This run uses the ASAP7 PDK with modified .lib files. The gates' delay, capacitance and power values were changed, so the results differ from those of the original ASAP7. The other PDK files (.lef, .gds, wire RC) are unchanged.

### config.mk
export PLATFORM = asap7
export DESIGN_NAME = vga_timing_gen
export DESIGN_NICKNAME = d
export VERILOG_FILES = /design/src/rtl/vga_timing_gen.sv
export SDC_FILE = /design/constraint.sdc
export NUM_CORES = 1
export LEC_CHECK = 0
export ABC_AREA = 0
export BUFFER_PORTS_ARGS = -buffer_cell BUFx2_ASAP7_75t_R
export CORE_ASPECT_RATIO = 1.1
export CORE_UTILIZATION = 42
export CORNER = WC
export DETAILED_ROUTE_END_ITERATION = 12
export MAX_ROUTING_LAYER = M5
export PLACE_DENSITY = 0.72
export SETUP_SLACK_MARGIN = 30.0
export SLEW_MARGIN = 20
export SYNTH_ARGS = -nofsm -noshare
export SYNTH_HDL_FRONTEND = slang
export SYNTH_SLANG_ARGS = --single-unit
export WC_NLDM_LIB_FILES = /design/modified/asap7sc7p5t_AO_RVT_SS_nldm_211120.lib /design/modified/asap7sc7p5t_INVBUF_RVT_SS_nldm_220122.lib /design/modified/asap7sc7p5t_OA_RVT_SS_nldm_211120.lib /design/modified/asap7sc7p5t_SIMPLE_RVT_SS_nldm_211120.lib /design/modified/asap7sc7p5t_SEQ_RVT_SS_nldm_220123.lib
### constraint.sdc
# times in ps, capacitances in fF
create_clock -name clk -period 690 [get_ports clk]
set_input_delay 103.5 -clock clk [delete_from_list [all_inputs] [get_ports clk]]
set_output_delay 103.5 -clock clk [all_outputs]
set_load 2 [all_outputs]
### src/rtl/vga_timing_gen.sv
// VGA raster timing generator: pix_en-strobed h/v counters with registered sync,
// data-enable and line/frame strobes, plus an optional pix_en-clocked delay line.
module vga_timing_gen #(
    parameter int unsigned H_ACTIVE    = 640,
    parameter int unsigned H_FP        = 16,
    parameter int unsigned H_SYNC      = 96,
    parameter int unsigned H_BP        = 48,
    parameter int unsigned V_ACTIVE    = 480,
    parameter int unsigned V_FP        = 10,
    parameter int unsigned V_SYNC      = 2,
    parameter int unsigned V_BP        = 33,
    parameter bit          HS_POL      = 1'b0,
    parameter bit          VS_POL      = 1'b0,
    parameter int unsigned CNT_W       = 10,
    parameter int unsigned PIPE_STAGES = 0
) (
    input  logic             clk,
    input  logic             rst_n,
    input  logic             pix_en,
    output logic [CNT_W-1:0] pix_x,
    output logic [CNT_W-1:0] pix_y,
    output logic             de,
    output logic             hsync,
    output logic             vsync,
    output logic             line_start,
    output logic             frame_start
);

    localparam int unsigned H_TOTAL = H_ACTIVE + H_FP + H_SYNC + H_BP;
    localparam int unsigned V_TOTAL = V_ACTIVE + V_FP + V_SYNC + V_BP;
    localparam int unsigned SR_LEN  = (PIPE_STAGES > 0) ? PIPE_STAGES : 1;

    generate
        if ((H_TOTAL > (2 ** CNT_W)) || (V_TOTAL > (2 ** CNT_W))) begin : g_bad_cnt_w
            $error("vga_timing_gen: CNT_W too narrow for H_TOTAL/V_TOTAL");
        end
        if (PIPE_STAGES > 4) begin : g_bad_pipe
            $error("vga_timing_gen: PIPE_STAGES must be 0..4");
        end
    endgenerate

    localparam logic [CNT_W-1:0] H_LAST = CNT_W'(H_TOTAL - 1);
    localparam logic [CNT_W-1:0] V_LAST = CNT_W'(V_TOTAL - 1);
    localparam logic [CNT_W-1:0] H_DE   = CNT_W'(H_ACTIVE);
    localparam logic [CNT_W-1:0] H_SS   = CNT_W'(H_ACTIVE + H_FP);
    localparam logic [CNT_W-1:0] H_SE   = CNT_W'(H_ACTIVE + H_FP + H_SYNC);
    localparam logic [CNT_W-1:0] V_DE   = CNT_W'(V_ACTIVE);
    localparam logic [CNT_W-1:0] V_SS   = CNT_W'(V_ACTIVE + V_FP);
    localparam logic [CNT_W-1:0] V_SE   = CNT_W'(V_ACTIVE + V_FP + V_SYNC);

    typedef struct packed {
        logic frame_start;
        logic line_start;
        logic vsync;
        logic hsync;
        logic de;
    } dec_t;

    localparam dec_t DEC_IDLE = '{1'b0, 1'b0, ~VS_POL, ~HS_POL, 1'b0};

    logic [CNT_W-1:0] h_cnt, v_cnt;
    logic [CNT_W-1:0] h_next, v_next;
    dec_t             dec_next;
    dec_t             tap;
    dec_t             sr [SR_LEN];

    always_comb begin
        h_next = h_cnt + 1'b1;
        v_next = v_cnt;
        if (h_cnt == H_LAST) begin
            h_next = '0;
            v_next = (v_cnt == V_LAST) ? '0 : v_cnt + 1'b1;
        end
    end

    // Decode the counts that will be loaded, so outputs carry zero latency vs pix_x/pix_y.
    always_comb begin
        dec_next             = DEC_IDLE;
        dec_next.de          = (h_next < H_DE) && (v_next < V_DE);
        dec_next.hsync       = ((h_next >= H_SS) && (h_next < H_SE)) ? HS_POL : ~HS_POL;
        dec_next.vsync       = ((v_next >= V_SS) && (v_next < V_SE)) ? VS_POL : ~VS_POL;
        dec_next.line_start  = (h_next == '0);
        dec_next.frame_start = (h_next == '0) && (v_next == '0);
    end

    always_comb begin
        if (PIPE_STAGES == 0) tap = dec_next;
        else                  tap = sr[SR_LEN-1];
    end

    always_ff @(posedge clk or negedge rst_n) begin
        if (!rst_n) begin
            h_cnt       <= H_LAST;
            v_cnt       <= V_LAST;
            de          <= 1'b0;
            hsync       <= ~HS_POL;
            vsync       <= ~VS_POL;
            line_start  <= 1'b0;
            frame_start <= 1'b0;
            for (int unsigned i = 0; i < SR_LEN; i++) sr[i] <= DEC_IDLE;
        end else begin
            // Strobes drop on idle clks so they stay one clk wide at any pix_en rate.
            line_start  <= 1'b0;
            frame_start <= 1'b0;
            if (pix_en) begin
                h_cnt       <= h_next;
                v_cnt       <= v_next;
                sr[0]       <= dec_next;
                for (int unsigned i = 1; i < SR_LEN; i++) sr[i] <= sr[i-1];
                de          <= tap.de;
                hsync       <= tap.hsync;
                vsync       <= tap.vsync;
                line_start  <= tap.line_start;
                frame_start <= tap.frame_start;
            end
        end
    end

    assign pix_x = h_cnt;
    assign pix_y = v_cnt;

endmodule

### asap7_excerpts/config.mk
# From asap7/config.mk (excerpt)
# The design's config.mk overrides what is set with ?=.
export DONT_USE_CELLS          = *x1p*_ASAP7* *xp*_ASAP7*
export DONT_USE_CELLS          += SDF* ICG*
export PLACE_DENSITY ?= 0.60
export MIN_ROUTING_LAYER       ?= M2
export MIN_CLK_ROUTING_LAYER   ?= M4
export MAX_ROUTING_LAYER       ?= M7
### asap7_excerpts/tech.lef
# From asap7/lef/asap7_tech_1x_201209.lef (excerpt)
LAYER M2
  TYPE ROUTING ;
  DIRECTION HORIZONTAL ;
  WIDTH 0.018 ;
  PITCH 0.045 0.036 ;
END M2
LAYER M3
  TYPE ROUTING ;
  DIRECTION VERTICAL ;
  PITCH 0.036 ;
  WIDTH 0.018 ;
END M3
LAYER M4
  TYPE ROUTING ;
  DIRECTION HORIZONTAL ;
  PITCH 0.048 ;
  WIDTH 0.024 ;
END M4
LAYER M5
  TYPE ROUTING ;
  DIRECTION VERTICAL ;
  PITCH 0.048 ;
  WIDTH 0.024 ;
END M5
LAYER M6
  TYPE ROUTING ;
  DIRECTION HORIZONTAL ;
  PITCH 0.064 ;
  WIDTH 0.032 ;
END M6
LAYER M7
  TYPE ROUTING ;
  DIRECTION VERTICAL ;
  PITCH 0.064 ;
  WIDTH 0.032 ;
  TYPE ROUTING ;
  DIRECTION VERTICAL ;
END M7
# From asap7/lef/asap7sc7p5t_28_R_1x_220121a.lef (excerpt)
SITE asap7sc7p5t
  CLASS CORE ;
  SIZE 0.054 BY 0.270 ;
END asap7sc7p5t
### asap7_excerpts/setRC.tcl
# From asap7/setRC.tcl (excerpt)
# Resistance in kohm and capacitance in fF, per um of wire. Final timing uses extracted values instead.
set_layer_rc -layer M2 -resistance 4.62311E-02 -capacitance 1.84542E-01
set_layer_rc -layer M3 -resistance 3.63251E-02 -capacitance 1.53955E-01
set_layer_rc -layer M4 -resistance 2.03083E-02 -capacitance 1.89434E-01
set_layer_rc -layer M5 -resistance 1.93005E-02 -capacitance 1.71593E-01
set_layer_rc -layer M6 -resistance 1.18619E-02 -capacitance 1.76146E-01
set_layer_rc -layer M7 -resistance 1.25311E-02 -capacitance 1.47030E-01
set_wire_rc -signal -resistance 3.23151E-02 -capacitance 1.73323E-01
set_wire_rc -clock -resistance 5.13971E-02 -capacitance 1.44549E-01
### asap7_excerpts/modified/cells.lib
/* modified .lib: these are not the original PDK's values */
/* An excerpt, not the whole library; the values are the modified ones that the flow read. It holds,
   for a selection of cell families, the type with the most instances after synthesis (run 1). Some
   cells of the worst setup path after synthesis (run 1) are included. Delay tables are given for
   some arcs of that path, cut to the rows and columns near its slews and loads. Of an arc's
   conditions, only those that set its delay on the path are kept. Further tables are examples, with
   their first few index points only. Units and nominal conditions, the same in each file, are given
   once. Everything else is left out. */
/* /design/modified/asap7sc7p5t_AO_RVT_SS_nldm_211120.lib (modified) */
library (asap7sc7p5t_AO_RVT_SS_nldm_211120) {
  delay_model : table_lookup;
  capacitive_load_unit (1,ff);
  leakage_power_unit : "1pW";
  time_unit : "1ps";
  voltage_unit : "1V";
  input_threshold_pct_fall : 50;
  input_threshold_pct_rise : 50;
  nom_voltage : 0.63;
  output_threshold_pct_fall : 50;
  output_threshold_pct_rise : 50;
  slew_lower_threshold_pct_fall : 10;
  slew_lower_threshold_pct_rise : 10;
  slew_upper_threshold_pct_fall : 90;
  slew_upper_threshold_pct_rise : 90;
  lu_table_template (delay_template_7x7_x1) {
    variable_1 : input_net_transition;
    variable_2 : total_output_net_capacitance;
  }
  cell (AO21x1_ASAP7_75t_R) {
    area : 0.08748;
    leakage_power () {
      value : 941.386;
    }
    pin (Y) {
      direction : output;
      function : "(A1 * A2) + (B)";
      timing () {
        related_pin : "A1";
        timing_sense : positive_unate;
        timing_type : combinational;
        cell_fall (delay_template_7x7_x1) {
          index_1 ("20, 40");
          index_2 ("0.72, 1.44, 2.88");
          values ( \
            "29.1979, 33.1668, 39.9957", \
            "34.3475, 38.3411, 45.1773" \
          );
        }
      }
    }
    pin (A1) {
      direction : input;
      capacitance : 0.519651;
      rise_capacitance : 0.519651;
      fall_capacitance : 0.512131;
    }
    pin (A2) {
      direction : input;
      capacitance : 0.533535;
      rise_capacitance : 0.533294;
      fall_capacitance : 0.533535;
    }
    pin (B) {
      direction : input;
      capacitance : 0.534432;
      rise_capacitance : 0.530594;
      fall_capacitance : 0.534432;
    }
  }
}
/* /design/modified/asap7sc7p5t_INVBUF_RVT_SS_nldm_220122.lib (modified) */
library (asap7sc7p5t_INVBUF_RVT_SS_nldm_211120) {
  lu_table_template (delay_template_7x7_x1) {
    variable_1 : input_net_transition;
    variable_2 : total_output_net_capacitance;
  }
  power_lut_template (power_template_7x7_x1) {
    variable_1 : input_transition_time;
    variable_2 : total_output_net_capacitance;
  }
  cell (BUFx2_ASAP7_75t_R) {
    area : 0.0729;
    leakage_power () {
      value : 1338.99;
    }
    pin (Y) {
      direction : output;
      function : "A";
      timing () {
        related_pin : "A";
        timing_sense : positive_unate;
        timing_type : combinational;
        cell_rise (delay_template_7x7_x1) {
          index_1 ("5, 10");
          index_2 ("1.44, 2.88");
          values ( \
            "23.6749, 28.8137", \
            "25.5151, 30.6768" \
          );
        }
      }
    }
    pin (A) {
      direction : input;
      capacitance : 0.65845;
      rise_capacitance : 0.65845;
      fall_capacitance : 0.658288;
    }
  }
  cell (INVx1_ASAP7_75t_R) {
    area : 0.04374;
    leakage_power () {
      value : 565.726;
    }
    pin (Y) {
      direction : output;
      function : "!A";
      timing () {
        related_pin : "A";
        timing_sense : negative_unate;
        timing_type : combinational;
        cell_rise (delay_template_7x7_x1) {
          index_1 ("80, 160, 320");
          index_2 ("2.88, 5.76");
          values ( \
            "80.8769, 114.272", \
            "109.05, 155.878", \
            "145.163, 211.118" \
          );
        }
      }
      internal_power () {
        related_pin : "A";
        rise_power (power_template_7x7_x1) {
          index_1 ("5, 10");
          index_2 ("0.72, 1.44");
          values ( \
            "0.0508156, 0.0516", \
            "0.0493629, 0.0504811" \
          );
        }
      }
    }
    pin (A) {
      direction : input;
      capacitance : 0.752396;
      rise_capacitance : 0.752396;
      fall_capacitance : 0.751546;
    }
  }
}
/* /design/modified/asap7sc7p5t_OA_RVT_SS_nldm_211120.lib (modified) */
library (asap7sc7p5t_OA_RVT_SS_nldm_211120) {
  lu_table_template (delay_template_7x7_x1) {
    variable_1 : input_net_transition;
    variable_2 : total_output_net_capacitance;
  }
  cell (OA21x2_ASAP7_75t_R) {
    area : 0.10206;
    leakage_power () {
      value : 1347.67;
    }
    pin (Y) {
      direction : output;
      function : "(A1 * B) + (A2 * B)";
    }
    pin (A1) {
      direction : input;
      capacitance : 0.600216;
      rise_capacitance : 0.594747;
      fall_capacitance : 0.600216;
    }
    pin (A2) {
      direction : input;
      capacitance : 0.635221;
      rise_capacitance : 0.635221;
      fall_capacitance : 0.63431;
    }
    pin (B) {
      direction : input;
      capacitance : 0.621981;
      rise_capacitance : 0.621981;
      fall_capacitance : 0.61489;
    }
  }
  cell (OAI22x1_ASAP7_75t_R) {
    area : 0.1458;
    pin (Y) {
      direction : output;
      function : "(!A1 * !A2) + (!B1 * !B2)";
      timing () {
        related_pin : "B2";
        timing_sense : negative_unate;
        timing_type : combinational;
        when : "(A1 * A2 * !B1)";
        cell_rise (delay_template_7x7_x1) {
          index_1 ("20, 40, 80");
          index_2 ("0.72, 1.44, 2.88");
          values ( \
            "35.4057, 42.8429, 57.9433", \
            "44.8977, 53.3073, 68.2608", \
            "57.695, 68.781, 87.3795" \
          );
        }
      }
    }
    pin (A1) {
      direction : input;
      capacitance : 1.15406;
      rise_capacitance : 1.14484;
      fall_capacitance : 1.15406;
    }
    pin (A2) {
      direction : input;
      capacitance : 1.316;
      rise_capacitance : 1.316;
      fall_capacitance : 1.31365;
    }
    pin (B1) {
      direction : input;
      capacitance : 1.0532;
      rise_capacitance : 1.0532;
      fall_capacitance : 1.05027;
    }
    pin (B2) {
      direction : input;
      capacitance : 1.21501;
      rise_capacitance : 1.21501;
      fall_capacitance : 1.20209;
    }
  }
}
/* /design/modified/asap7sc7p5t_SIMPLE_RVT_SS_nldm_211120.lib (modified) */
library (asap7sc7p5t_SIMPLE_RVT_SS_nldm_211120) {
  lu_table_template (delay_template_7x7_x1) {
    variable_1 : input_net_transition;
    variable_2 : total_output_net_capacitance;
  }
  power_lut_template (power_template_7x7_x1) {
    variable_1 : input_transition_time;
    variable_2 : total_output_net_capacitance;
  }
  cell (AND4x1_ASAP7_75t_R) {
    area : 0.10206;
    pin (Y) {
      direction : output;
      function : "(A * B * C * D)";
      timing () {
        related_pin : "A";
        timing_sense : positive_unate;
        timing_type : combinational;
        cell_rise (delay_template_7x7_x1) {
          index_1 ("80, 160");
          index_2 ("0.72, 1.44, 2.88");
          values ( \
            "53.4566, 59.5642, 69.8141", \
            "66.5079, 72.725, 83.1154" \
          );
        }
      }
    }
    pin (A) {
      direction : input;
      capacitance : 0.602836;
      rise_capacitance : 0.602119;
      fall_capacitance : 0.602836;
    }
    pin (B) {
      direction : input;
      capacitance : 0.556926;
      rise_capacitance : 0.556926;
      fall_capacitance : 0.547324;
    }
    pin (C) {
      direction : input;
      capacitance : 0.552967;
      rise_capacitance : 0.552967;
      fall_capacitance : 0.541695;
    }
    pin (D) {
      direction : input;
      capacitance : 0.573864;
      rise_capacitance : 0.573864;
      fall_capacitance : 0.561134;
    }
  }
  cell (AND5x1_ASAP7_75t_R) {
    area : 0.11664;
    leakage_power () {
      value : 1309.21;
    }
    pin (Y) {
      direction : output;
      function : "(A * B * C * D * E)";
    }
    pin (A) {
      direction : input;
      capacitance : 0.524316;
      rise_capacitance : 0.522412;
      fall_capacitance : 0.524316;
    }
    pin (B) {
      direction : input;
      capacitance : 0.472064;
      rise_capacitance : 0.472064;
      fall_capacitance : 0.461753;
    }
    pin (C) {
      direction : input;
      capacitance : 0.470621;
      rise_capacitance : 0.470621;
      fall_capacitance : 0.45847;
    }
    pin (D) {
      direction : input;
      capacitance : 0.470307;
      rise_capacitance : 0.470307;
      fall_capacitance : 0.458832;
    }
    pin (E) {
      direction : input;
      capacitance : 0.511748;
      rise_capacitance : 0.511748;
      fall_capacitance : 0.497774;
    }
  }
  cell (NAND2x1_ASAP7_75t_R) {
    area : 0.08748;
    leakage_power () {
      value : 591.542;
    }
    pin (Y) {
      direction : output;
      function : "(!A) + (!B)";
      timing () {
        related_pin : "A";
        timing_sense : negative_unate;
        timing_type : combinational;
        cell_rise (delay_template_7x7_x1) {
          index_1 ("5, 10");
          index_2 ("0.72, 1.44");
          values ( \
            "17.6626, 23.2631", \
            "19.6026, 25.2513" \
          );
        }
      }
    }
    pin (A) {
      direction : input;
      capacitance : 0.860156;
      rise_capacitance : 0.860156;
      fall_capacitance : 0.829951;
    }
    pin (B) {
      direction : input;
      capacitance : 0.859733;
      rise_capacitance : 0.859647;
      fall_capacitance : 0.859733;
    }
  }
  cell (NOR2x1_ASAP7_75t_R) {
    area : 0.08748;
    leakage_power () {
      value : 865.619;
    }
    pin (Y) {
      direction : output;
      function : "(!A * !B)";
      timing () {
        related_pin : "A";
        timing_sense : negative_unate;
        timing_type : combinational;
        cell_rise (delay_template_7x7_x1) {
          index_1 ("5, 10");
          index_2 ("0.72, 1.44");
          values ( \
            "14.7814, 19.7105", \
            "16.5114, 21.4771" \
          );
        }
      }
    }
    pin (A) {
      direction : input;
      capacitance : 1.21286;
      rise_capacitance : 1.17789;
      fall_capacitance : 1.21286;
    }
    pin (B) {
      direction : input;
      capacitance : 1.23279;
      rise_capacitance : 1.23279;
      fall_capacitance : 1.23057;
    }
  }
  cell (OR3x1_ASAP7_75t_R) {
    area : 0.08748;
    leakage_power () {
      value : 949.375;
    }
    pin (Y) {
      direction : output;
      function : "(A) + (B) + (C)";
      timing () {
        related_pin : "A";
        timing_sense : positive_unate;
        timing_type : combinational;
        cell_rise (delay_template_7x7_x1) {
          index_1 ("5, 10, 20");
          index_2 ("0.72, 1.44");
          values ( \
            "17.3257, 21.7149", \
            "18.8964, 23.3072", \
            "22.0288, 26.4162" \
          );
        }
      }
    }
    pin (A) {
      direction : input;
      capacitance : 0.58213;
      rise_capacitance : 0.58213;
      fall_capacitance : 0.581345;
    }
    pin (B) {
      direction : input;
      capacitance : 0.541557;
      rise_capacitance : 0.534568;
      fall_capacitance : 0.541557;
    }
    pin (C) {
      direction : input;
      capacitance : 0.542109;
      rise_capacitance : 0.532639;
      fall_capacitance : 0.542109;
    }
  }
  cell (TIEHIx1_ASAP7_75t_R) {
    area : 0.04374;
    leakage_power () {
      value : 0.58683;
    }
    pin (H) {
      direction : output;
      function : "1";
    }
  }
  cell (XNOR2x2_ASAP7_75t_R) {
    area : 0.16038;
    leakage_power () {
      value : 2558.37;
    }
    pin (Y) {
      direction : output;
      function : "(A * B) + (!A * !B)";
      timing () {
        related_pin : "B";
        timing_sense : negative_unate;
        timing_type : combinational;
        when : "!A";
        cell_fall (delay_template_7x7_x1) {
          index_1 ("20, 40, 80");
          index_2 ("1.44, 2.88, 5.76");
          values ( \
            "92.32, 101.557, 116.48", \
            "101.253, 110.505, 125.414", \
            "114.003, 123.202, 138.107" \
          );
        }
      }
      internal_power () {
        related_pin : "B";
        when : "!A";
        rise_power (power_template_7x7_x1) {
          index_1 ("5, 10, 20");
          index_2 ("1.44, 2.88");
          values ( \
            "0.212544, 0.215576", \
            "0.210599, 0.213567", \
            "0.20868, 0.211666" \
          );
        }
      }
    }
    pin (A) {
      direction : input;
      capacitance : 1.14578;
      rise_capacitance : 1.14475;
      fall_capacitance : 1.14578;
    }
    pin (B) {
      direction : input;
      capacitance : 1.09066;
      rise_capacitance : 1.09066;
      fall_capacitance : 0.982533;
    }
  }
}
/* /design/modified/asap7sc7p5t_SEQ_RVT_SS_nldm_220123.lib (modified) */
library (asap7sc7p5t_SEQ_RVT_SS_nldm_220123) {
  lu_table_template (delay_template_7x7) {
    variable_1 : input_net_transition;
    variable_2 : total_output_net_capacitance;
  }
  power_lut_template (passive_power_template_7x1) {
    variable_1 : input_transition_time;
  }
  cell (DFFASRHQNx1_ASAP7_75t_R) {
    area : 0.37908;
    leakage_power () {
      value : 4164.57;
    }
    pin (QN) {
      direction : output;
      function : "IQN";
      timing () {
        related_pin : "CLK";
        timing_sense : non_unate;
        timing_type : rising_edge;
        cell_fall (delay_template_7x7) {
          index_1 ("5, 10");
          index_2 ("1.44, 2.88, 5.76");
          values ( \
            "98.6682, 114.283, 136.888", \
            "100.707, 116.325, 138.915" \
          );
        }
      }
    }
    pin (CLK) {
      direction : input;
      capacitance : 0.399263;
      rise_capacitance : 0.399263;
      fall_capacitance : 0.398724;
      internal_power () {
        when : "(!D * !RESETN * !SETN * !QN)";
        rise_power (passive_power_template_7x1) {
          index_1 ("5, 10, 20");
          values ( \
            "0.120993, 0.120097, 0.118677" \
          );
        }
      }
    }
    pin (D) {
      direction : input;
      capacitance : 0.485586;
      rise_capacitance : 0.485586;
      fall_capacitance : 0.479958;
    }
    pin (RESETN) {
      direction : input;
      capacitance : 0.647703;
      rise_capacitance : 0.647703;
      fall_capacitance : 0.644981;
    }
    pin (SETN) {
      direction : input;
      capacitance : 0.944297;
      rise_capacitance : 0.944297;
      fall_capacitance : 0.943828;
    }
    ff (IQN,IQNN) {
      clear : "!SETN";
      clocked_on : "CLK";
      next_state : "!D";
      preset : "!RESETN";
    }
  }
}
(results with the modified .lib)
Yosys cells after proc, flatten, opt, wreduce, memory -nomap -nowiden
Index checks and enable logic that the tools add are counted.
{"block": "word_totals", "out_inout_bits": 25, "input_bits": 3, "register_bits": 25}
{"block": "op_classes", "n_eq_ne": 2, "n_mux": 7, "reduce_logical": 6, "order_cmp": 6, "add_sub_neg": 2}
{"op": "10-bit 2-to-1 mux", "count": 3}
{"op": "10-bit by 1-bit adder with 10-bit output, second input constant", "count": 2}
{"op": "10-bit == test, second input constant", "count": 2}
{"op": "10-bit zero test", "count": 2}
{"op": "10-bit < comparator, second input constant", "count": 2}
{"op": "10-bit by 9-bit < comparator with 1-bit output, second input constant", "count": 2}
{"op": "10-bit greater-or-equal comparator, second input constant", "count": 1}
{"op": "10-bit by 9-bit greater-or-equal comparator with 1-bit output, second input constant", "count": 1}
{"op": "1-bit logical AND", "count": 4}
{"op": "1-bit 2-to-1 mux", "count": 4}

Longest topological paths before layout
Gate-level depths: netlist (run 1).
{"block": "depth", "depth_word": 6, "depth_mapped": 8, "ltp_nobuf": 6}

Worst setup path before layout (run 1)
OpenSTA, ideal clock, no wires.
{"block": "synth_path", "path_kind": "register to register", "start": "register h_cnt[9], in the netlist pix_x[9]", "end": "register de", "stages_incl_launch_ff": 7, "arrival_time_ps": 539.5, "setup_ps": 47.8, "path_slack_ps": 102.7, "required_ps": 642.2, "path_cell_list": "DFFASRHQNx1 INVx1 AND4x1 AND5x1 XNOR2x2 AO21x1 OAI22x1"}
{"block": "synth_via", "elab_chain_cells": 4, "elab_cells_between_ends": 7, "classes_between": "add/sub (1); order compare (2); eq/ne (1); mux (2); reduce/logical (1)"}
{"item": "start: declaration", "line_no": "61", "source": "logic [CNT_W-1:0] h_cnt, v_cnt;"}
{"item": "start signal: assignment", "line_no": "106", "source": "h_cnt <= h_next;"}
{"item": "10-bit by 1-bit adder with 10-bit output / 10-bit == test (equally long branches)", "line_no": "68, 70"}
{"item": "10-bit 2-to-1 mux", "line_no": "70", "source": "if (h_cnt == H_LAST) begin"}
{"item": "10-bit < comparator / 10-bit by 9-bit < comparator with 1-bit output (equally long branches)", "line_no": "79", "source": "dec_next.de = (h_next < H_DE) && (v_next < V_DE);"}
{"item": "1-bit logical AND (*)", "line_no": "79"}
{"item": "end signal: assignment", "line_no": "110", "source": "de <= tap.de;"}
{"item": "end: declaration", "line_no": "22", "source": "output logic de,"}
Mark *: on every way between the ends. The rest lies on a longest branch, timed or not.
A chain may end at the register's enable or synchronous reset.

Worst setup path in the final report (run 1)
{"block": "layout_path", "start": "register h_cnt[0], in the netlist pix_x[0]", "end": "register vsync"}
{"block": "layout_via", "elab_chain_cells": 5, "elab_cells_between_ends": 6, "classes_between": "order compare (2); eq/ne (1); mux (2); reduce/logical (1)"}
{"item": "10-bit == test (*)", "line_no": "70"}
{"item": "10-bit 2-to-1 mux (*)", "line_no": "70"}
{"item": "10-bit by 9-bit greater-or-equal comparator with 1-bit output / 10-bit by 9-bit < comparator with 1-bit output (equally long branches)", "line_no": "81", "source": "dec_next.vsync = ((v_next >= V_SS) && (v_next < V_SE)) ? VS_POL : ~VS_POL;"}
{"item": "1-bit logical AND (*)", "line_no": "81"}
{"item": "1-bit 2-to-1 mux (*)", "line_no": "81"}
{"item": "end signal: assignment", "line_no": "97", "source": "vsync <= ~VS_POL;"}
{"item": "end signal: assignment", "line_no": "112", "source": "vsync <= tap.vsync;"}
{"item": "end: declaration", "line_no": "24", "source": "output logic vsync,"}
Marks and branches as above.

Use of the excerpt's cells after synthesis (run 1)
{"lib_cell": "INVx1", "count": 29, "area_um2": 1.268}
{"lib_cell": "DFFASRHQNx1", "count": 25, "area_um2": 9.477}
{"lib_cell": "XNOR2x2", "count": 12, "area_um2": 1.925}
{"lib_cell": "AO21x1", "count": 12, "area_um2": 1.050}
{"lib_cell": "NOR2x1", "count": 10, "area_um2": 0.875}
{"lib_cell": "OR3x1", "count": 10, "area_um2": 0.875}
{"lib_cell": "OA21x2", "count": 5, "area_um2": 0.510}
{"lib_cell": "NAND2x1", "count": 5, "area_um2": 0.437}
{"lib_cell": "AND5x1", "count": 4, "area_um2": 0.467}
{"lib_cell": "AND4x1", "count": 4, "area_um2": 0.408}
{"lib_cell": "BUFx2", "count": 3, "area_um2": 0.219}
{"lib_cell": "OAI22x1", "count": 1, "area_um2": 0.146}
{"lib_cell": "TIEHIx1", "count": 1, "area_um2": 0.044}
{"lib_cell": "other types (14)", "count": 42, "area_um2": 4.666}
{"lib_cell": "all cells", "count": 163, "area_um2": 22.366}

Slew, load and delay along the worst setup path after synthesis (run 1)
OpenSTA, ideal clock, no wires.
{"block": "synth_path_start", "path_kind": "register to register", "launch_clk_at_ps": 0.0}
{"lib_cell": "DFFASRHQNx1", "pins": "CLK to QN", "edge_in_out": "rise to fall", "in_slew_ps": 0.0, "fanout": 8, "load_fF": 5.61, "arc_delay_ps": 133.7}
{"lib_cell": "INVx1", "pins": "A to Y", "edge_in_out": "fall to rise", "in_slew_ps": 94.1, "fanout": 3, "load_fF": 3.97, "arc_delay_ps": 99.4}
{"lib_cell": "AND4x1", "pins": "A to Y", "edge_in_out": "rise to rise", "in_slew_ps": 125.6, "fanout": 3, "load_fF": 1.58, "arc_delay_ps": 68.1}
{"lib_cell": "AND5x1", "pins": "B to Y", "edge_in_out": "rise to rise", "in_slew_ps": 34.3, "fanout": 2, "load_fF": 1.68, "arc_delay_ps": 61.6}
{"lib_cell": "XNOR2x2", "pins": "B to Y", "edge_in_out": "rise to fall", "in_slew_ps": 35.5, "fanout": 3, "load_fF": 2.06, "arc_delay_ps": 103.3}
{"lib_cell": "AO21x1", "pins": "A1 to Y", "edge_in_out": "fall to fall", "in_slew_ps": 37.3, "fanout": 2, "load_fF": 1.82, "arc_delay_ps": 39.4}
{"lib_cell": "OAI22x1", "pins": "B2 to Y", "edge_in_out": "fall to rise", "in_slew_ps": 22.5, "fanout": 1, "load_fF": 0.49, "arc_delay_ps": 34.1}
{"block": "synth_capture", "arrival_time_ps": 539.5, "required_ps": 642.2, "path_slack_ps": 102.7}

(results with the modified .lib)
==> flow_summary.ini, run 1 <==
[status]
outcome = finished, final reports clean

[clock_network]
htreeDepth = 1
numCtsBuffers = 3
cts_hold_buffers = 0
cts_buffer_depth = 2
cts-root-buf = BUFx2
clk_pin_slew_ps = 60
cts_setup_buffers = 0
cts_resized = 0
cts_tree = done
clk_latency_ps = 73
cts.sink_count = 25

[job]
maxCapViolations = 0

[place]
portBuffers = 27
post-dp-hpwl_um = 320
gp_congestion = 0.550
dp.cells = 270

[grt]
grt_pass1_wl_um = 653
first_global_vias = 1480
grt_use_total = 0.0785
grt_max_degree = 26
grt-ovfl-total = 0

[route]
vias = 1611
dr_wl_m3_um = 192
drc = 0
postRouteAntennaNets = 0
viasPerCell = 5.88
dr.max_layer_used = M5
drt_first_pass_iters = 2
m2_length_um = 165
wl_per_cell_um = 1.47
first_iter_violations = 62
m4WireLength_um = 26
wirelength_um = 403

[sta]
relSlewSlack = 0.452
setup_viol = 0
tightest_slew_ps = 175
fmax_mhz = 1630
skew_ps = 7.04
hold_viol_final = 0
timing.final.crit_share = 0.888
period_needed_ps = 613
maxSlewViolCount = 0
grt_setup_unrepaired = false
fin_tns_setup_ps = 0

[setup_path]
r2r_start = pix_x[0]
crit_family = simple AND/OR/NAND/NOR gates
cp-start-kind = register
rrSetupSlack_ps = 77
path_cells = OR5x1 > OR2x2 > OR5x1 > XNOR2x1 > OR4x1 > OA22x2
timing.critical_path.buf_inv = 0
r2r_cells = 6
path_class = register to register
reg2reg_to = vsync
cp_max_fo = 10
crit_top_cell = OR5x1
slowest_delay_ps = 144
end_kind = register
critical_path_arrival_ps = 683
worstPathRequired_ps = 760
cpMaxStageDelayCell = DFFASRHQNx1

[synth]
synth_seq_area_share = 0.424
synthAdderAreaFrac = 0
avgSynthCellArea_um2 = 0.137
yosys.area_share.simple = 0.249
synthCells = 163
ys_ff_latch = 25
synth-compound-area-share = 0.141
synth_comb_area_leader = simple AND/OR/NAND/NOR gates
synth_xor_area_frac = 0.102
synth_area_um2 = 22.4
yosysWarnings = 1
yosysUniqueCellTypes = 27

[floorplan]
ios = 28
fp.dieW_um = 8.96
initial_core_util = 0.428
die_area_um2 = 86.5
rows = 28
die_h_um = 9.65
coreArea_um2 = 52.3

[pwr]
p_int_w = 0.0000453
cellPowerDensity_mw_per_mm2 = 3480
combPwrFrac = 0.473
ir_drop_mv = 0.826
pwr-share-clk = 0.155
p_sw_w = 0.0000490
sw_frac_of_total = 0.518
p_seq_frac = 0.372
p_leak_nw = 203

[worst_hold_path]
hp-class = input pin to async pin

[finish]
drive_gt1_frac = 0.307
areaGrowthSynthToFinish_pct = 21.6
nNetsFinal = 222
fillerInstances = 315
final-seq-area_um2 = 9.48
n_antenna_cell = 0
finalNonFillerCells = 274
multiInputGateArea_um2 = 11.0
## power groups by stage
stage	sequential (W)	clock (W)	combinational (W)
after floorplan	0.0000332	0	0.0000342
after global placement	0.0000353	0	0.0000448
after detailed placement	0.0000355	0	0.0000450
after CTS	0.0000351	0.0000151	0.0000452
after global routing	0.0000360	0.0000159	0.0000473
final	0.0000351	0.0000147	0.0000447
## placed cells by master (no fill, tap or decap), drive strengths merged
cell type  synthesis  routed
INV               30      30
AND2               2       2
NOR3               1       1
AND4               4       4
BUF                5      36
OA211              2       2
OAI22              1       1
OR3               10      10
TIEHI              1      25
DFFASRHQN         25      25
AO32               1       1
OR5                5       5
OR4                7       7
OA22               2       2
NOR2              10      10
XNOR2             14      14
NAND2              5       5
AND3               3       3
OA21               5       5
OAI21              4       4
AOI21              3       3
AND5               4       4
AO21              12      12
OR2                7       7
## Yosys cell counts
master / number / share of area
AND3x1: 3 / 0.012
XNOR2x2: 12 / 0.086
AO21x1: 12 / 0.047
OA22x2: 2 / 0.013
NOR3x1: 1 / 0.0072
OA21x2: 5 / 0.023
AND5x1: 4 / 0.021
OAI21x1: 4 / 0.021
NAND2x1: 5 / 0.020
XNOR2x1: 2 / 0.016
AO32x1: 1 / 0.0052
BUFx2: 3 / 0.0098
INVx2: 1 / 0.0026
NOR2x1: 10 / 0.039
OR4x1: 7 / 0.032
OAI22x1: 1 / 0.0065
OR2x2: 7 / 0.027
DFFASRHQNx1: 25 / 0.42
OR5x1: 5 / 0.026
BUFx6f: 2 / 0.013
AOI21x1: 3 / 0.016
OR3x1: 10 / 0.039
OA211x2: 2 / 0.010
AND2x2: 2 / 0.0078
INVx1: 29 / 0.057
TIEHIx1: 1 / 0.0020
AND4x1: 4 / 0.018
## flip-flops by register name (all words and copies together), names as in the netlist
signal and count:
line_start 1, pix_x 10, frame_start 1, de 1, hsync 1, vsync 1, pix_y 10
## worst max path at each step
| stage | startpoint | to | depth (start not counted) |
|---|---|---|---|
| finish | pix_x[0] | vsync | 6 |
| global route | pix_x[0] | vsync | 6 |
| CTS | pix_x[0] | vsync | 6 |
| detailed placement | pix_x[4] | vsync | 6 |
| global placement | pix_x[4] | vsync | 6 |
| floorplan | pix_x[9] | de | 6 |
## metrics by stage
| stage | setup WS, ps | instance area [µm²] | utilization | hold WS, ps | power, W |
|---|---|---|---|---|---|
| 5_1_grt | 62.2 | 27.2 | 0.521 | 40.0 | 0.0000992 |
| 3_3_place_gp | 95.9 | 26.9 | 0.514 | 90.7 | 0.0000801 |
| 6_report | 77.3 | 27.2 | 0.521 | 40.5 | 0.0000946 |
| 3_5_place_dp | 88.9 | 26.9 | 0.514 | 91.7 | 0.0000806 |
| 4_1_cts | 78.7 | 27.2 | 0.521 | 39.4 | 0.0000954 |
| 2_1_floorplan | 103 | 23.4 | - | 56.4 | 0.0000673 |
## final cells by class
type,count,share of cell area
clock buffer,4,0.0123
inverter,30,0.0488
multi-input combinational,102,0.405
sequential,25,0.348
tap,56,0.0600
tie,25,0.0402
timing repair buffer,32,0.0857
## logic make-up (layout without fill, tap and decap cells)
group | after synthesis | in the layout
simple gates | 58 | 58
buf+inv | 35 | 66
compound gates | 30 | 30
flops | 25 | 25
xor+xnor | 14 | 14
other cells | 1 | 25
## metal layers
metal  global-route usage  vias to the layer above
M1                      -                      634
M2                  0.136                      875
M3                  0.120                       86
M4                0.00876                       16
M5                 0.0292                        0
M6                      -                        0
M7                      -                        -
(Power assumes the default switching activity.)
==> run 2: changes to the inputs <==
--- a/config.mk
+++ b/config.mk
@@ -8,6 +8,7 @@
 export ABC_AREA = 0
 export BUFFER_PORTS_ARGS = -buffer_cell BUFx2_ASAP7_75t_R
 export CORE_ASPECT_RATIO = 1.1
+export CORE_MARGIN = 0.5
 export CORE_UTILIZATION = 42
 export CORNER = WC
 export DETAILED_ROUTE_END_ITERATION = 12
==> constraint.sdc (replaced) <==
# times in ps, capacitances in fF
create_clock -name clk -period 690 [get_ports clk]
set_input_delay 103.5 -clock clk [delete_from_list [all_inputs] [get_ports clk]]
set_output_delay 103.5 -clock clk [all_outputs]
set_load 0.5 [all_outputs]
(results with the modified .lib)
==> run 2 against run 1 <==
Clock power down 6%. Setup slack better by 3.0 ps. Critical path depth unchanged. Combinational power shrank 11%. Sequential share of layout area increased by 0.056 points. Non-clock buffer count unchanged. Via count up 1.6%. Sequential cell count did not move. Cell area decreased by 0.16%. Hold slack hardly changed. Largest power group unchanged.
==> flow_summary.ini, run 2 (same netlist as run 1, synthesis figures left out) <==
[place]
portBuffers = 27
dp_slack_ps = 90.2
gp_congestion = 0.548
post-dp-hpwl_um = 296

[worst_hold_path]
hp-class = input pin to async pin

[pwr]
cellPowerDensity_mw_per_mm2 = 3260
ir_drop_mv = 0.747
p_leak_nw = 202
p_total_w = 0.0000885

[sta]
timing.final.crit_share = 0.884
tightest_slew_ps = 175
hold_ws_ps = 40.6
grt_setup_unrepaired = false
fin_tns_setup_ps = 0
setup_viol = 0
period_needed_ps = 610
hold_viol_final = 0
skew_ps = 6.68
relSlewSlack = 0.452
fmax_mhz = 1640
timing.final.ws_setup_ps = 80.3
maxSlewViolCount = 0

[clock_network]
cts_tree = done
numCtsBuffers = 3
clk_latency_ps = 72
cts.sink_count = 25
cts_setup_buffers = 0
cts_resized = 0
clk_pin_slew_ps = 60
cts-root-buf = BUFx2
cts_buffer_depth = 2
htreeDepth = 1
cts_hold_buffers = 0

[finish]
areaGrowthSynthToFinish_pct = 21.4
nNetsFinal = 222
drive_gt1_frac = 0.307
layout_common_cells = BUFx2 (36), INVx1 (29), DFFASRHQNx1 (25), TIEHIx1 (25)
fin_util = 0.520
final_common_cell = BUFx2
n_antenna_cell = 0

[floorplan]
fp.dieW_um = 7.96
ios = 28
rows = 28
initial_core_util = 0.428
coreArea_um2 = 52.3
die_area_um2 = 68.9
die_h_um = 8.65

[route]
wirelength_um = 384
vias = 1637
first_iter_violations = 53
viasPerCell = 5.97
postRouteAntennaNets = 0
drt_first_pass_iters = 2
drc = 0
wl_per_cell_um = 1.40

[grt]
grt_use_total = 0.0956
grt-ovfl-total = 0
first_global_vias = 1491
grt_pass1_wl_um = 650
grt_max_degree = 26

[setup_path]
worstSetupStartpoint = pix_x[4]
end_kind = register
cp-start-kind = register
worstPathRequired_ps = 760
critical_path_arrival_ps = 680
cp_max_fo = 10
path_class = register to register
r2r_start = pix_x[4]

[status]
outcome = finished, final reports clean

[job]
maxCapViolations = 0
[run 2: cell count changes in the layout (fill, tap and decap cells not counted)]
cell and change:
BUFx2 +1, BUFx4f -1
[run 2: path summary, 6_finish.rpt]
check | end | slack, ps | depth (start not counted)
max | vsync | 80 | 6
min reg2reg | hsync | 88 | 1
max in group asynchronous | vsync | 551 | 1
min | pix_x[5] | 41 | 1
max reg2reg | vsync | 80 | 6
min in group clk | pix_x[9] | 76 | 2
[run 2: metrics by stage]
step,cells,instance area (µm²)
5_1_grt,274,27.2
2_1_floorplan,187,23.4
6_report,274,27.2
3_5_place_dp,270,26.9
3_3_place_gp,270,26.9
4_1_cts,274,27.2
[run 2: per-layer routing]
| metal | routed length (µm) | track usage |
|---|---|---|
| M2 | 162 | 0.183 |
| M3 | 192 | 0.143 |
| M4 | 18 | 0.0102 |
| M5 | 11 | 0.0236 |
| M6 | 0 | - |
| M7 | 0 | - |
[run 2: area by class of cell]
class	count	area [µm²]
Sequential cell	25	9.48
Tie cell	25	1.09
Timing Repair Buffer	32	2.33
Fill cell	301	25.1
Tap cell	56	1.63
Multi-Input combinational cell	102	11.0
Clock buffer	4	0.292
Inverter	30	1.33
[run 2: report_power, final]
group	internal [W]	switching, W
Sequential	0.0000224	0.0000127
Combinational	0.0000179	0.0000216
Clock	0.00000415	0.00000961
Total	0.0000444	0.0000440
[run 2: critical path, cell delays in order (launching register included)]
cell and delay (ps):
DFFASRHQNx1 139, OR5x1 114, OR2x2 58, OR5x1 90, XNOR2x1 79, OR4x1 60, OA22x2 65
==> run 3: changes to the inputs <==
--- a/config.mk
+++ b/config.mk
@@ -6,14 +6,14 @@
 export NUM_CORES = 1
 export LEC_CHECK = 0
 export ABC_AREA = 0
-export BUFFER_PORTS_ARGS = -buffer_cell BUFx2_ASAP7_75t_R
 export CORE_ASPECT_RATIO = 1.1
 export CORE_MARGIN = 0.5
 export CORE_UTILIZATION = 42
 export CORNER = WC
 export DETAILED_ROUTE_END_ITERATION = 12
+export DONT_BUFFER_PORTS = 1
 export MAX_ROUTING_LAYER = M5
-export PLACE_DENSITY = 0.72
+export PLACE_DENSITY = 0.67
 export SETUP_SLACK_MARGIN = 30.0
 export SLEW_MARGIN = 20
 export SYNTH_ARGS = -nofsm -noshare
(results with the modified .lib)
==> run 3 against run 2 <==
Clock skew is 1.2 ps higher. Hold slack got worse by 29 ps. Count of clock-buffer cells in the layout unchanged. Routed wire length unchanged. Setup slack better by 2.0 ps. Largest cell class unchanged. Highest routed layer unchanged.
==> flow_summary.ini, run 3 (same netlist as run 1, synthesis figures left out) <==
[worst_hold_path]
hp-class = input pin to register
worstHoldStart = pix_en
whs_endpoint = de
min_path_cells = 1

[sta]
hold_viol_final = 0
setup_viol = 0
tightest_slew_ps = 186
maxSlewViolCount = 0
skew_ps = 7.84
period_needed_ps = 608
fmax_mhz = 1650
timing.final.crit_share = 0.881
fin_tns_setup_ps = 0
relSlewSlack = 0.418
timing.final.ws_setup_ps = 82.3
grt_setup_unrepaired = false

[place]
dp_slack_ps = 94.5
gp_congestion = 0.512
portBuffers = 0
post-dp-hpwl_um = 287
postPlaceCellArea_um2 = 24.8

[grt]
grt_use_total = 0.0973
grt_pass1_wl_um = 640
grt-ovfl-total = 0
grt_max_degree = 26
first_global_vias = 1388

[clock_network]
clk_latency_ps = 72
cts_setup_buffers = 0
cts_buffer_depth = 2
cts_tree = done
cts_hold_buffers = 1
clk_pin_slew_ps = 60
numCtsBuffers = 3
htreeDepth = 1
cts-root-buf = BUFx2
cts.sink_count = 25
cts_resized = 0

[floorplan]
initial_core_util = 0.428
coreArea_um2 = 52.3
die_area_um2 = 68.9
fp.dieW_um = 7.96
ios = 28
rows = 28
die_h_um = 8.65

[route]
m4WireLength_um = 32
first_iter_violations = 43
postRouteAntennaNets = 0
drt_first_pass_iters = 2
viasPerCell = 6.17
m2_length_um = 149
drc = 0
dr_wl_m3_um = 188
wirelength_um = 384
wl_per_cell_um = 1.55
vias = 1523

[setup_path]
worstPathRequired_ps = 758
rrSetupSlack_ps = 82
end_kind = register
cp-start-kind = register
path_class = register to register
r2r_cells = 6
r2r_start = pix_x[4]
critical_path_arrival_ps = 676
reg2reg_to = vsync
cp_max_fo = 10

[pwr]
p_leak_nw = 178
cellPowerDensity_mw_per_mm2 = 3170
ir_drop_mv = 0.814

[finish]
layout_common_cells = INVx1 (28), DFFASRHQNx1 (25), TIEHIx1 (25), AO21x1 (12), XNOR2x2 (12)
nNetsFinal = 195
fillerInstances = 291
areaGrowthSynthToFinish_pct = 12.7
drive_gt1_frac = 0.215
final_common_cell = INVx1
fin_area_um2 = 25.2
n_antenna_cell = 0

[status]
outcome = finished, final reports clean

[job]
maxCapViolations = 0
==> run 3: cell count changes in the layout (fill, tap and decap cells not counted) <==
cell   delta
INVx2     +1
INVx1     -1
BUFx2    -27
==> run 3: power by group <==
group | total, W | switching (W) | internal (W) | leakage, nW
clock | 0.0000136 | 0.00000944 | 0.00000415 | 2.68
sequential | 0.0000352 | 0.0000128 | 0.0000224 | 61.7
combinational | 0.0000311 | 0.0000187 | 0.0000124 | 113
total | 0.0000800 | 0.0000409 | 0.0000389 | 178
==> run 3: layer usage <==
| metal | track usage | part of all wire | vias up |
|---|---|---|---|
| M1 | - | - | 580 |
| M2 | 0.186 | 0.39 | 850 |
| M3 | 0.139 | 0.49 | 76 |
| M4 | 0.0198 | 0.083 | 17 |
| M5 | 0.0254 | 0.036 | 0 |
| M6 | - | 0 | 0 |
| M7 | - | 0 | - |
==> run 3: critical path, cell delays in order (launching register included) <==
cell	delay, ps
DFFASRHQNx1	139
OR5x1	115
OR2x2	58
OR5x1	89
XNOR2x1	77
OR4x1	60
OA22x2	65
==> run 3: stage by stage <==
stage | hold WS [ps] | util | cells | power (W)
2_1_floorplan | 56.4 | - | 187 | 0.0000626
5_1_grt | 2.46 | 0.482 | 247 | 0.0000847
6_report | 12.1 | 0.482 | 247 | 0.0000800
3_3_place_gp | 58.7 | 0.475 | 242 | 0.0000661
3_5_place_dp | 58.6 | 0.475 | 242 | 0.0000664
4_1_cts | 6.56 | 0.482 | 247 | 0.0000807
==> run 3: how the worst max path moves through the flow <==
| stage | startpoint | endpoint | slack, ps | cells past startpoint |
|---|---|---|---|---|
| floorplan | pix_x[4] | vsync | 110 | 8 |
| global placement | pix_x[4] | vsync | 99 | 6 |
| detailed placement | pix_x[4] | vsync | 95 | 6 |
| CTS | pix_x[4] | vsync | 85 | 6 |
| global route | pix_x[4] | vsync | 73 | 6 |
| finish | pix_x[4] | vsync | 82 | 6 |
==> run 3: layout make-up <==
| class | count | area, µm² | share of cell area |
|---|---|---|---|
| Tap cell | 56 | 1.63 | 0.0648 |
| Timing Repair Buffer | 5 | 0.365 | 0.0145 |
| Multi-Input combinational cell | 102 | 11.0 | 0.437 |
| Clock buffer | 4 | 0.292 | 0.0116 |
| Tie cell | 25 | 1.09 | 0.0434 |
| Sequential cell | 25 | 9.48 | 0.376 |
| Inverter | 30 | 1.34 | 0.0532 |
